File: src/rtl/micro_mult_core.sv
// Sequential 4x4 signed shift-and-add multiplier: a four-state controller sequencing
// operand, shift, accumulator and output registers; one product every 10 cycles.

module ControlUnit (
    input  logic clk,
    input  logic rst_n,
    input  logic flag,
    output logic enA,
    output logic enB,
    output logic enDPO,
    output logic ABsel,
    output logic sr_c1,
    output logic sr_c0,
    output logic enSR,
    output logic SRsel,
    output logic alu_c0,
    output logic alu_c1,
    output logic alu_c2,
    output logic enACC,
    output logic clrACC
);
    typedef enum logic [1:0] {S_LOAD, S_ADD, S_SHIFT, S_OUT} state_t;

    state_t     r_state;
    state_t     w_next;
    logic [1:0] r_i;
    logic [1:0] w_i_next;

    always_ff @(posedge clk or negedge rst_n) begin
        if (!rst_n) begin
            r_state <= S_LOAD;
            r_i     <= '0;
        end else begin
            r_state <= w_next;
            r_i     <= w_i_next;
        end
    end

    always_comb begin
        w_next   = r_state;
        w_i_next = r_i;
        enA      = 1'b0;
        enB      = 1'b0;
        enDPO    = 1'b0;
        ABsel    = 1'b0;
        sr_c1    = 1'b0;
        sr_c0    = 1'b0;
        enSR     = 1'b0;
        SRsel    = 1'b0;
        alu_c0   = 1'b0;
        alu_c1   = 1'b0;
        alu_c2   = 1'b0;
        enACC    = 1'b0;
        clrACC   = 1'b0;
        unique case (r_state)
            S_LOAD: begin
                enA      = 1'b1;
                enB      = 1'b1;
                clrACC   = 1'b1;
                w_i_next = '0;
                w_next   = S_ADD;
            end
            S_ADD: begin
                {sr_c1, sr_c0} = r_i;
                if (flag) begin
                    ABsel = 1'b1;
                    enACC = 1'b1;
                    // The last step carries the multiplier sign bit, so it subtracts.
                    if (r_i == 2'd3) alu_c1 = 1'b1;
                    else             alu_c0 = 1'b1;
                end
                w_next = S_SHIFT;
            end
            S_SHIFT: begin
                enSR     = 1'b1;
                SRsel    = 1'b1;
                w_i_next = r_i + 2'd1;
                w_next   = (r_i == 2'd3) ? S_OUT : S_ADD;
            end
            S_OUT: begin
                enDPO  = 1'b1;
                w_next = S_LOAD;
            end
            default: w_next = S_LOAD;
        endcase
    end
endmodule

module DataPath (
    input  logic       clk,
    input  logic       rst_n,
    input  logic [3:0] i_a,
    input  logic [3:0] i_b,
    input  logic       enA,
    input  logic       enB,
    input  logic       enDPO,
    input  logic       ABsel,
    input  logic       sr_c1,
    input  logic       sr_c0,
    input  logic       enSR,
    input  logic       SRsel,
    input  logic       alu_c0,
    input  logic       alu_c1,
    input  logic       alu_c2,
    input  logic       enACC,
    input  logic       clrACC,
    output logic       flag,
    output logic [7:0] o_out
);
    logic [3:0] r_M;
    logic [3:0] r_Q;
    logic [7:0] r_P;
    logic [7:0] r_OUT;
    logic [7:0] w_msext;
    logic [7:0] w_addend;
    logic [7:0] w_alu;
    logic [3:0] w_q_next;

    assign w_msext  = {{4{r_M[3]}}, r_M};
    assign w_addend = ABsel ? (w_msext << {sr_c1, sr_c0}) : '0;
    assign w_q_next = SRsel ? {1'b0, r_Q[3:1]} : i_b;
    assign flag     = r_Q[0];
    assign o_out    = r_OUT;

    always_comb begin
        w_alu = r_P;
        case ({alu_c2, alu_c1, alu_c0})
            3'b001:  w_alu = r_P + w_addend;
            3'b010:  w_alu = r_P - w_addend;
            default: w_alu = r_P;
        endcase
    end

    always_ff @(posedge clk or negedge rst_n) begin
        if (!rst_n) begin
            r_M   <= '0;
            r_Q   <= '0;
            r_P   <= '0;
            r_OUT <= '0;
        end else begin
            if (enA)
                r_M <= i_a;
            if ((enB && !SRsel) || (enSR && SRsel))
                r_Q <= w_q_next;
            if (clrACC)
                r_P <= '0;
            else if (enACC)
                r_P <= w_alu;
            if (enDPO)
                r_OUT <= r_P;
        end
    end
endmodule

module micro_mult_core (
    input  logic       sys_clk,
    input  logic       nsys_rst,
    input  logic [3:0] inputA,
    input  logic [3:0] inputB,
    output logic [7:0] SMP_out
);
    logic w_enA, w_enB, w_enDPO, w_ABsel, w_sr_c1, w_sr_c0, w_enSR, w_SRsel;
    logic w_alu_c0, w_alu_c1, w_alu_c2, w_enACC, w_clrACC, w_flag;

    ControlUnit u_ctrl (
        .clk    (sys_clk),
        .rst_n  (nsys_rst),
        .flag   (w_flag),
        .enA    (w_enA),
        .enB    (w_enB),
        .enDPO  (w_enDPO),
        .ABsel  (w_ABsel),
        .sr_c1  (w_sr_c1),
        .sr_c0  (w_sr_c0),
        .enSR   (w_enSR),
        .SRsel  (w_SRsel),
        .alu_c0 (w_alu_c0),
        .alu_c1 (w_alu_c1),
        .alu_c2 (w_alu_c2),
        .enACC  (w_enACC),
        .clrACC (w_clrACC)
    );

    DataPath u_dp (
        .clk    (sys_clk),
        .rst_n  (nsys_rst),
        .i_a    (inputA),
        .i_b    (inputB),
        .enA    (w_enA),
        .enB    (w_enB),
        .enDPO  (w_enDPO),
        .ABsel  (w_ABsel),
        .sr_c1  (w_sr_c1),
        .sr_c0  (w_sr_c0),
        .enSR   (w_enSR),
        .SRsel  (w_SRsel),
        .alu_c0 (w_alu_c0),
        .alu_c1 (w_alu_c1),
        .alu_c2 (w_alu_c2),
        .enACC  (w_enACC),
        .clrACC (w_clrACC),
        .flag   (w_flag),
        .o_out  (SMP_out)
    );
endmodule

File: config.mk
export PLATFORM = asap7
export DESIGN_NAME = micro_mult_core
export DESIGN_NICKNAME = d
export VERILOG_FILES = /design/src/rtl/micro_mult_core.sv
export SDC_FILE = /design/constraint.sdc
export NUM_CORES = 1
export LEC_CHECK = 0
export BUFFER_PORTS_ARGS = -buffer_cell BUFx4_ASAP7_75t_R
export CAP_MARGIN = 30
export CORE_MARGIN = 1
export CORE_UTILIZATION = 45
export CORNER = WC
export CTS_BUF_LIST = BUFx4_ASAP7_75t_R
export DETAILED_ROUTE_END_ITERATION = 8
export HOLD_SLACK_MARGIN = 12.0
export PLACE_DENSITY = 0.67
export SLEW_MARGIN = 5
export SYNTH_ARGS = -nofsm -noshare
export SYNTH_HDL_FRONTEND = slang
export SYNTH_SLANG_ARGS = --single-unit
File: constraint.sdc
# times in ps, capacitances in fF
create_clock -name sys_clk -period 690 [get_ports sys_clk]
set_clock_uncertainty 10 [all_clocks]
set_input_delay 103.5 -clock sys_clk [delete_from_list [all_inputs] [get_ports sys_clk]]
set_output_delay 103.5 -clock sys_clk [all_outputs]
set_load 10 [all_outputs]
# [After elaboration in Yosys (flattened, before gate mapping)]
# Index checks and enable logic that the tools add are counted.
[totals] wordCells=45 output_inout_bits=8 input_bits=10 ff_bits=28
[op_classes] n_addsub=3 reduce_logical=8 n_eq_ne=6 shift=1 mux=21
[op_table] operator="8-bit two-way mux" count=3
[op_table] operator="8-bit case mux with 2 select lines" count=1
[op_table] operator="1-bit two-way mux" count=13
[op_table] operator="8-bit adder" count=1
[op_table] operator="2-bit equality test, second input constant" count=4
[op_table] operator="2-bit case mux with 4 select lines" count=1
[op_table] operator="8-bit by 2-bit << shifter with 8-bit output" count=1
[op_table] operator="8-bit subtractor" count=1
[op_table] operator="2-bit by 1-bit equality test with 1-bit output, second input constant" count=2
[op_table] operator="4-bit two-way mux" count=1
[op_table] operator="2-bit case mux with 2 select lines" count=1
[op_table] operator="2-bit nonzero test" count=2
[op_table] operator="3-bit nonzero test" count=1
[op_table] operator="2-bit by 1-bit adder with 2-bit output, second input constant" count=1
[op_table] operator="2-bit logical NOT" count=1
[op_table] operator="2-bit two-way mux" count=1
[op_table] operator="2-bit AND reduction" count=1
[op_table] operator="1-bit logical AND" count=1
[op_table] operator="1-bit logical NOT" count=1
[op_table] operator="1-bit logical OR" count=1

# [Depth between registers and ports, before layout]
# Gate-level depths: netlist (run 1).
[depth] ltp_word=8 mapped_depth=16 mapped_depth_nobuf=16

# [Modules after synthesis]
# Synthesis (run 1) repeated with hierarchy kept, for this count alone.
[hier_totals] hier_cells=221 hier_area_um2=29.904
[modules_own_cells] module="DataPath" n_inst=1 cells_each=190 area_per_inst_um2=26.142 seq_area_each_um2=9.098
[modules_own_cells] module="ControlUnit" n_inst=1 cells_each=31 area_per_inst_um2=3.762 seq_area_each_um2=1.516

# [Worst setup path before layout (run 1)]
# Ideal clock, no wire load.
[synth_timing] kind="reg-to-reg" start="register u_ctrl.r_i[0]" end="register u_dp.r_P[7]" path_buffers=0 required_time_ps=639.7 arrival_ps=745.9 synth_period_minus_slack_ps=796.3 stages_incl_launch_ff=17 setup_slack_ps=-106.3 path_cell_list="DFFASRHQNx1 -> INVx2 -> OR2x2 -> AOI21x1 -> OA21x2 -> FAx1 -> INVx1 -> OR3x1 -> AO32x1 -> MAJx2 -> INVx1 -> FAx1 -> MAJx2 -> AND3x1 -> AO21x1 -> XOR2x2 -> OAI22x1"
[synth_between] elab_chain_len=8 elab_cells_between_ends=19
[synth_rtl] element="start, declared" line_no="26" rtl="logic [1:0] r_i;"
[synth_rtl] element="start signal, assigned" line_no="35" rtl="r_i <= w_i_next;"
[synth_rtl] element="parallel branches: the longest is 8 deep, another holds 8-bit subtractor"
[synth_rtl] element="end signal, assigned" line_no="148" rtl="r_P <= w_alu;"
[synth_rtl] element="end, declared" line_no="112" rtl="logic [7:0] r_P;"
# Parallel ways; which one is timed is not known. The select of a mux whose other input is x is not followed.
# A chain may end at the register's enable or synchronous reset.

# [Worst setup path after layout (run 1)]
[layout_timing] start="register u_ctrl.r_i[1]" end="register u_dp.r_P[7]"
# The elaborated chain is that of the path after synthesis.

==> results of run 1 <==
[Yosys cell counts, drive strengths merged (5+ instances only)]
cell and n:
AOI21 5, NAND2 12, AO21 15, XOR2 5, AND3 8, DFFASRHQN 28
INV 24, OR3 6, OA21 12, OAI21 7, BUF 8, NOR2 9
[worst reg2reg max path: stages, from the launching register on]
cell	delay [ps]
DFFASRHQNx1	100
INVx2	17
OR4x2	83
AOI21x1	30
OA21x2	39
FAx1	31
BUFx3	40
NAND3x1	16
AO32x1	41
MAJx2	40
INVx2	13
FAx1	41
MAJx2	51
AND3x1	37
AO21x1	26
XOR2x2	42
OAI22x1	20
[stage by stage]
step | hold slack, ps | instances
2_1_floorplan | 65.3 | 205
3_3_place_gp | 74.1 | 301
3_5_place_dp | 72.8 | 301
4_1_cts | 24.2 | 306
5_1_grt | 22.6 | 306
6_report | 23.0 | 306
[per-layer routing]
metal	track usage, %	up-vias
M1	-	714
M7	0	-
M6	0	0
M5	2.11	0
M3	12.4	56
M4	1.52	10
M2	14.7	993
[kinds of logic after synthesis]
family / after synthesis
DFF: 28
adders and majority gates: 7
and+or+nand+nor: 48
buffers and inverters: 32
AOI/OAI and AO/OA: 55
other: 1
xor gates and xnor gates: 7
[state kept, by name, indices dropped and copies added, names as in the netlist]
| register | cells |
|---|---|
| u_ctrl.r_i | 2 |
| u_ctrl.r_state | 2 |
| u_dp.o_out | 8 |
| u_dp.r_M | 4 |
| u_dp.r_P | 8 |
| u_dp.r_Q | 4 |
[worst paths after layout]
kind                               start  depth (start not counted)                 to
setup / recovery           u_ctrl.r_i[1]                         16        u_dp.r_P[7]
hold / removal                  nsys_rst                          1      u_dp.o_out[5]
setup reg to reg           u_ctrl.r_i[1]                         16        u_dp.r_P[7]
hold reg to reg              u_dp.r_Q[1]                          1        u_dp.r_Q[1]
max in group asynchronous       nsys_rst                          1  u_ctrl.r_state[0]
min in group sys_clk           inputA[2]                          2        u_dp.r_M[2]
[layout make-up]
class	count	area share, %
Clock buffer	3	0.958
Clock inverter	1	0.228
Inverter	24	3.42
Multi-Input combinational cell	117	40.2
Sequential cell	28	33.2
Tap cell	54	4.92
Tie cell	28	3.83
Timing Repair Buffer	51	13.3
[what timing repair did]
| item | CTS | global route |
|---|---|---|
| setup endpoints to repair | 3 | 3 |
| pin swaps | 2 | 0 |
| gates cloned | 0 | 0 |
| setup buffers | 1 | 0 |
| gates resized for setup | 2 | 0 |
| hold buffers | 0 | 0 |
[power by group through the flow]
stage,registers (W),clock network (W),logic (W)
floorplan,0.0000461,0,0.0000297
global placement,0.0000466,0,0.0000386
detailed placement,0.0000467,0,0.0000389
CTS,0.0000458,0.0000187,0.0000390
global route,0.0000462,0.0000198,0.0000403
finish,0.0000457,0.0000184,0.0000387
==> reports/metrics.csv, run 1 <==
stage;metric;value;unit
run_status;status;complete, but fails checks;
run_status;failed_checks;setup timing;
cells_and_area;seq_area;10.6;sq um
sta;grt_setup_unrepaired;yes;
clock_tree;clk_path_buf_depth;2;
routing;drc;0;
global_routing;grt-ovfl-total;0;
power_and_ir_drop;power_frac_seq;44.5;%
clock_tree;path_clk_slew;45;ps
floorplan;die_h;9.48;um
power_and_ir_drop;pwr-share-comb;37.7;%
synth;synthArstFlopShare;100;%
sta;fin_crit_sh;103;%
power_and_ir_drop;p_leak;360;nW
synth;synth_compound_area_share;24.2;%
synth;syn_inst;178;
synth;synth_comb_area_leader;compound AO/OA/AOI/OAI gates;
synth;synthXorXnorAreaFrac;4.52;%
synth;synthesis.area_per_instance;0.141;sq um
floorplan;num_rows;27;
job;cap_viol_max_count;0;
clock_tree;tritoncts;built;
routing;via_count;1773;
worst_setup_path;critPathSlowestCell;DFFASRHQNx1;
cells_and_area;fin_util;58.9;%
place;pre_cts_ws;-19.3;ps
clock_tree;clk_latency;80;ps
floorplan;start_util;46.4;%
clock_tree;h-tree-depth;1;
synth;yosys.area.top_type;DFFASRHQNx1;
synth;syn_area;25.2;sq um
sta;fmaxAchievable;1410;MHz
worst_setup_path;path_cells;INVx2, OR4x2, AOI21x1, OA21x2, FAx1, BUFx3, NAND3x1, AO32x1, MAJx2, INVx2, FAx1, MAJx2, AND3x1, AO21x1, XOR2x2, OAI22x1;
floorplan;die_x;9.48;um
place;placed_area;31.5;sq um
worst_setup_path;slowest_delay;100;ps
power_and_ir_drop;ir_drop;808;uV
cells_and_area;syn2layout_area_growth;27.0;%
synth;synth-warning-count;1;
worst_setup_path;cp.required;729;ps
place;place_congestion;0.500;
worst_setup_path;critPathTopFamily;adder cells;
global_routing;grt_max_degree;29;
global_routing;grt_pass1_vias;1667;
sta;slew_headroom;36.7;%
worst_hold_path;hold_class;in -> async;
sta;fin_ws;-21.0;ps
sta;final.min_clock_period;711;ps
global_routing;gr-usage-all-layers;6.30;%
routing;first_iter_violations;31;
routing;wl_m3;205;um
worst_setup_path;r2r_setup_slack;-21;ps
worst_setup_path;crit_buf_inv;3;
sta;slew_violations;0;
synth;ys_seq_elements;28;
cells_and_area;drive_gt1_share;38.1;%
sta;setup_tns;-21.0;ps
sta;worst_slew_pin_slew;203;ps
power_and_ir_drop;p_clk_share;17.9;%
cells_and_area;n_antenna_cell;0;
power_and_ir_drop;total_power;0.000103;W
power_and_ir_drop;powerDensity;3220;nW/um^2
routing;antenna_left;0;
cells_and_area;nFillCells;290;
clock_tree;cts_buffers;3;
routing;drt-wirelength-per-cell;1.37;um
worst_setup_path;cp-start-kind;register;
synth;synth-simple-area-share;17.8;%
floorplan;die_area;89.9;sq um
power_and_ir_drop;power_switching;0.0000400;W
synth;synth.area.top_cells;DFFASRHQNx1 42%, AO21x1 4.9%, OA21x2 4.9%;
cells_and_area;final_common_cell;BUFx2;
routing;m4_length;29;um
sta;setup_viol;1;
power_and_ir_drop;p_int;0.0000625;W
worst_setup_path;end_kind;register;
routing;via_per_inst;5.79;
floorplan;core;54.3;sq um
power_and_ir_drop;p_sw_share;38.9;%
routing;drt_wl_total;420;um
cells_and_area;final_area;32.0;sq um
routing;m2_length;172;um
worst_setup_path;path_class;reg -> reg;
sta;hold_violations;0;
place;hpwl;322;um
worst_setup_path;worstPathArrival;750;ps
clock_tree;clock_sinks;28;
place;port_buffers;17;
global_routing;grt_pass1_wl;725;um
cells_and_area;layout_common_cells;32 x BUFx2, 28 x DFFASRHQNx1, 28 x TIEHIx1;
synth;synth_top_area_share;42.2;%
synth;synthDistinctLibCells;33;
routing;highest_layer;M5;
floorplan;num_io_pins;18;
routing;dr.pass1.iters;2;
synth;synth.yosys.seq_area_share;42.2;%
synth;yosys_most_used_dff;DFFASRHQNx1;
worst_setup_path;critical_path_peak_fanout;4;
cells_and_area;layout.nets;266;
synth;synthAdderAreaFrac;4.52;%
clock_tree;cts_root_buf;BUFx4;
cells_and_area;multi_input_area;12.8;sq um
Note: power is estimated with default switching activity, not from simulation.
==> inputs of run 2 (changes only) <==
CORE_MARGIN = 2.5   (was 1)
==> reports/metrics.csv, run 2 (synthesis gave the netlist of run 1 again) <==
stage;metric;value;unit;change
sta;worst_slew_pin_slew;209;ps;+6.25 ps
global_routing;grt_pass1_wl;801;um;+10%
global_routing;grt_max_degree;29;;unchanged
floorplan;num_io_pins;18;;unchanged
global_routing;gr-usage-all-layers;3.91;%;-2.4 points
cells_and_area;syn2layout_area_growth;26.8;%;
sta;final.min_clock_period;716;ps;+5.13 ps
power_and_ir_drop;pwr-share-comb;38.3;%;+0.6 points
floorplan;die_x;12.5;um;+32%
floorplan;num_rows;26;;-3.7%
sta;setup_viol;1;;unchanged
routing;drt-wirelength-per-cell;1.58;um;+15%
routing;dr.pass1.iters;4;;+2
power_and_ir_drop;power_frac_seq;45.0;%;+0.5 points
worst_setup_path;end_kind;register;;
clock_tree;h-tree-depth;1;;unchanged
clock_tree;cts_hold_buf;0;;unchanged
worst_setup_path;worstPathArrival;753;ps;+3 ps
job;cap_viol_max_count;0;;unchanged
power_and_ir_drop;power_switching;0.0000395;W;-1.3%
power_and_ir_drop;p_leak;364;nW;+1.1%
sta;fmaxAchievable;1400;MHz;-0.72%
sta;hold_violations;0;;unchanged
clock_tree;clock_sinks;28;;unchanged
power_and_ir_drop;ir_drop;857;uV;+6.1%
cells_and_area;final_common_cell;BUFx2;;
sta;slew_violations;0;;unchanged
clock_tree;path_clk_slew;43;ps;-2 ps
cells_and_area;drive_gt1_share;37.8;%;-0.25 points
routing;first_iter_violations;72;;+130%
clock_tree;cts_buffers;3;;unchanged
run_status;status;complete, but fails checks;;
power_and_ir_drop;powerDensity;3190;nW/um^2;-0.83%
power_and_ir_drop;p_int;0.0000620;W;-0.76%
run_status;failed_checks;setup timing;;
place;placed_area;31.4;sq um;-0.14%
sta;holdWs;24.4;ps;+1.40 ps
floorplan;die_h;12.5;um;+32%
global_routing;grt_pass1_vias;1763;;+5.8%
clock_tree;clk_path_buf_depth;2;;unchanged
routing;via_per_inst;6.01;;+3.7%
routing;antenna_left;0;;unchanged
clock_tree;cts_root_buf;BUFx4;;
cells_and_area;nFillCells;283;;-2.4%
sta;fin_ws;-26.1;ps;-5.13 ps
place;hpwl;365;um;+13%
clock_tree;clk_latency;79;ps;about the same
worst_setup_path;cp.required;727;ps;-2 ps
clock_tree;tritoncts;built;;
routing;drc;0;;unchanged
global_routing;grt-ovfl-total;0;;unchanged
sta;grt_setup_unrepaired;yes;;
worst_setup_path;path_class;reg -> reg;;
worst_hold_path;hold_class;in -> async;;
floorplan;die_area;156;sq um;+73%
worst_setup_path;critical_path_peak_fanout;4;;unchanged
power_and_ir_drop;p_clk_share;16.7;%;-1.2 points
place;place_congestion;0.505;;+0.98%
cells_and_area;n_antenna_cell;0;;unchanged
sta;fin_crit_sh;104;%;+0.74 points
cells_and_area;final_area;31.9;sq um;-0.14%
place;port_buffers;17;;unchanged
worst_setup_path;cp-start-kind;register;;
sta;slew_headroom;34.8;%;-2.0 points
cells_and_area;layout_common_cells;30 x BUFx2, 28 x DFFASRHQNx1, 28 x TIEHIx1;;
floorplan;core;51.9;sq um;-4.4%
routing;drt_wl_total;479;um;+14%
floorplan;start_util;48.5;%;+2.1 points
cells_and_area;layout.nets;266;;unchanged
routing;via_count;1821;;+2.7%
power_and_ir_drop;p_sw_share;38.7;%;-0.13 points
==> run 2: cell count changes in the layout (fill, tap and decap cells not counted) <==
cell | before | now
BUFx2 | 32 | 30
BUFx3 | 2 | 3
BUFx6f | 0 | 1
INVx3 | 1 | 0
==> run 2: power groups by stage <==
stage          registers (W)  clock network [W]  logic [W]
2_1_floorplan      0.0000461                  0  0.0000297
3_3_place_gp       0.0000466                  0  0.0000391
3_5_place_dp       0.0000469                  0  0.0000394
4_1_cts            0.0000459          0.0000176  0.0000395
5_1_grt            0.0000465          0.0000185  0.0000411
6_report           0.0000458          0.0000170  0.0000390
==> run 2: final timing paths <==
path	from	end	slack, ps	cells after the start
max	u_ctrl.r_state[0]	u_dp.r_P[7]	-26	15
min	nsys_rst	u_dp.o_out[0]	24	1
max reg2reg	u_ctrl.r_state[0]	u_dp.r_P[7]	-26	15
min reg2reg	u_dp.r_Q[1]	u_dp.r_Q[1]	73	1
max in group asynchronous	nsys_rst	u_dp.r_P[7]	611	1
min in group sys_clk	inputA[0]	u_dp.r_M[0]	49	2
==> run 2: layer usage <==
| metal | global-route usage, % | vias up | wire length (um) |
|---|---|---|---|
| M7 | 0 | - | 0 |
| M6 | 0 | 0 | 0 |
| M2 | 8.34 | 1016 | 180 |
| M3 | 7.98 | 76 | 240 |
| M1 | - | 713 | - |
| M5 | 1.30 | 0 | 20 |
| M4 | 1.28 | 16 | 38 |
==> run 2: area by class of cell <==
class	count	area, sq um	area share [%]
multi-input cells	117	12.8	40.2
flip-flops and latches	28	10.6	33.2
repair buffers	51	4.33	13.6
well taps	52	1.52	4.75
tie cells	28	1.22	3.84
inverters	24	1.09	3.42
clock buffers	3	0.306	0.959
==> run 2: what timing repair did <==
action / CTS / global route
endpoints found under the setup margin: 3 / 3
pin swaps: 1 / 2
resized for setup: 2 / 0
setup buffers: 1 / 1
hold endpoints to repair: 0 / 0
==> run 2: metrics by stage <==
step / std cells / total power [W] / setup WS (ps) / TNS, ps / util, %
global route: 303 / 0.000106 / -46.1 / -83.4 / 61.5
global placement: 298 / 0.0000857 / -19.1 / -19.3 / 60.6
floorplan: 205 / 0.0000758 / -78.3 / -128 / -
finish: 303 / 0.000102 / -26.1 / -26.1 / 61.5
detailed placement: 298 / 0.0000862 / -31.0 / -39.7 / 60.6
CTS: 302 / 0.000103 / -25.3 / -25.3 / 61.3
==> run 2: worst max-delay path, cell delays in order, from the launching register on <==
cell         delay (ps)
DFFASRHQNx1         114
OR4x2                87
AOI21x1              28
OA21x2               41
FAx1                 34
BUFx3                40
NAND3x1              16
AO32x1               40
MAJx2                40
INVx2                14
FAx1                 42
MAJx2                52
AND3x1               38
AO21x1               26
XOR2x2               42
OAI22x1              20
==> inputs of run 3 (changes only) <==
CTS_BUF_LIST = default   (was BUFx4_ASAP7_75t_R)
PLACE_DENSITY = 0.65   (was 0.67)
clock period = 676 ps   (was 690 ps; I/O delays follow)
==> reports/metrics.csv, run 3 (synthesis gave the netlist of run 1 again) <==
stage;metric;value;unit;change
global_routing;grt_max_degree;29;;unchanged
worst_setup_path;worstPathArrival;760;ps;+7 ps
floorplan;die_x;12.5;um;unchanged
run_status;failed_checks;setup timing;;
place;pre_cts_ws;-39.2;ps;-8.28 ps
clock_tree;h-tree-depth;1;;unchanged
sta;slew_violations;0;;unchanged
worst_setup_path;r2r_setup_slack;-47;ps;-20 ps
clock_tree;path_clk_slew;74;ps;+31 ps
worst_setup_path;r2r_start;u_ctrl.r_state[0];;
worst_setup_path;path_class;reg -> reg;;
sta;holdWs;17.4;ps;-6.96 ps
floorplan;num_io_pins;18;;unchanged
cells_and_area;final_common_cell;BUFx2;;
place;hpwl;360;um;-1.3%
cells_and_area;syn2layout_area_growth;28.5;%;
routing;drt_wl_total;449;um;-6.3%
power_and_ir_drop;total_power;0.000106;W;+3.9%
global_routing;grt-ovfl-total;0;;unchanged
place;dp_cells;304;;+2.0%
global_routing;grt_pass1_wl;786;um;-1.9%
sta;worst_slew_pin_slew;199;ps;-9.71 ps
cells_and_area;final_cells;310;;+2.3%
routing;via_per_inst;5.66;;-5.7%
worst_setup_path;critical_path_peak_fanout;5;;+1
job;cap_viol_max_count;0;;unchanged
clock_tree;cts_hold_buf;0;;unchanged
clock_tree;clk_latency;76;ps;-4 ps
worst_setup_path;r2r_end;u_dp.r_P[7];;
worst_setup_path;cp-start-kind;register;;
worst_setup_path;end_kind;register;;
global_routing;grt_pass1_vias;1789;;+1.5%
power_and_ir_drop;powerDensity;3270;nW/um^2;+2.5%
sta;fin_crit_sh;107;%;+3.1 points
floorplan;die_area;156;sq um;unchanged
clock_tree;cts_root_buf;BUFx2;;
routing;antenna_left;0;;unchanged
place;place_congestion;0.537;;+6.4%
power_and_ir_drop;ir_drop;929;uV;+8.4%
worst_hold_path;hold_class;in -> async;;
cells_and_area;layout.nets;272;;+2.3%
run_status;status;complete, but fails checks;;
sta;fin_ws;-46.5;ps;-20.4 ps
clock_tree;cts_buffers;3;;unchanged
cells_and_area;drive_gt1_share;39.5;%;+1.7 points
worst_setup_path;cp.required;714;ps;-13 ps
clock_tree;tritoncts;built;;
sta;setup_tns;-98.9;ps;-72.8 ps
worst_setup_path;r2r_cells;15;;unchanged
routing;drt-wirelength-per-cell;1.45;um;-8.4%
cells_and_area;n_antenna_cell;0;;unchanged
sta;slew_headroom;37.8;%;+3.0 points
sta;grt_setup_unrepaired;yes;;
sta;fmaxAchievable;1380;MHz;-0.88%
place;port_buffers;17;;unchanged
sta;setup_viol;3;;+2
sta;hold_violations;0;;unchanged
floorplan;start_util;48.5;%;unchanged
clock_tree;clock_sinks;28;;unchanged
global_routing;gr-usage-all-layers;3.76;%;-0.14 points
floorplan;die_h;12.5;um;unchanged
routing;drc;0;;unchanged
cells_and_area;layout_common_cells;41 x BUFx2, 28 x DFFASRHQNx1, 28 x TIEHIx1;;
sta;final.min_clock_period;723;ps;+6.39 ps
floorplan;core;51.9;sq um;unchanged
clock_tree;clk_path_buf_depth;2;;unchanged
routing;dr.pass1.iters;2;;-2
power_and_ir_drop;p_leak;371;nW;+1.9%
floorplan;num_rows;26;;unchanged
routing;first_iter_violations;61;;-15%
routing;via_count;1756;;-3.6%
## run 3: cell count changes in the layout (fill, tap and decap cells not counted), sizes merged
cell / change
BUF: +7
## run 3: cell type report
| type | count | area (sq um) |
|---|---|---|
| multi-input cells | 117 | 12.8 |
| well taps | 52 | 1.52 |
| clock buffers | 4 | 0.394 |
| fillers | 275 | 19.6 |
| inverters | 24 | 1.09 |
| flip-flops and latches | 28 | 10.6 |
| repair buffers | 57 | 4.68 |
| tie cells | 28 | 1.22 |
## run 3: critical path, cell delays in order, from the launching register on
cell	delay [ps]
DFFASRHQNx1	127
INVx1	33
AO31x2	44
NOR3x1	33
FAx1	51
INVx1	30
OR3x1	46
AO32x1	47
MAJx2	48
INVx2	15
FAx1	32
MAJx2	54
AND3x1	27
AO21x1	34
XOR2x2	41
OAI22x1	20
## run 3: per-layer routing
metal	GRT usage, %	routed length (um)	vias to the layer above
M6	0	0	0
M2	8.17	179	960
M1	-	-	726
M4	1.33	35	9
M5	0.532	5	0
M3	8.02	227	61
M7	0	0	-
## run 3: through the flow
stage	util [%]	area (sq um)
after detailed placement	61.3	31.8
after global placement	61.3	31.8
final	62.3	32.4
after global routing	62.3	32.4
after CTS	62.1	32.2
after floorplan	-	26.4
## run 3: power breakdown
group	internal [W]	switching [W]	total, W
Combinational	0.0000165	0.0000235	0.0000402
Clock	0.00000751	0.0000113	0.0000189
Sequential	0.0000406	0.00000606	0.0000467
## run 3: worst max path at each step
stage | startpoint | endpoint | slack [ps] | depth (start not counted)
6_report | u_ctrl.r_state[0] | u_dp.r_P[7] | -47 | 15
5_1_grt | u_ctrl.r_state[0] | u_dp.r_P[7] | -78 | 15
4_1_cts | u_ctrl.r_state[0] | u_dp.r_P[7] | -53 | 15
3_5_place_dp | u_ctrl.r_state[0] | u_dp.r_P[7] | -39 | 15
3_3_place_gp | u_ctrl.r_state[0] | u_dp.r_P[7] | -24 | 15
2_1_floorplan | u_ctrl.r_i[0] | u_dp.r_P[7] | -92 | 16
## run 3: timing repair
action | in CTS | in global routing
setup endpoints to repair | 3 | 3
pin swaps | 1 | 1
setup buffers | 0 | 4
gates resized for setup | 2 | 0
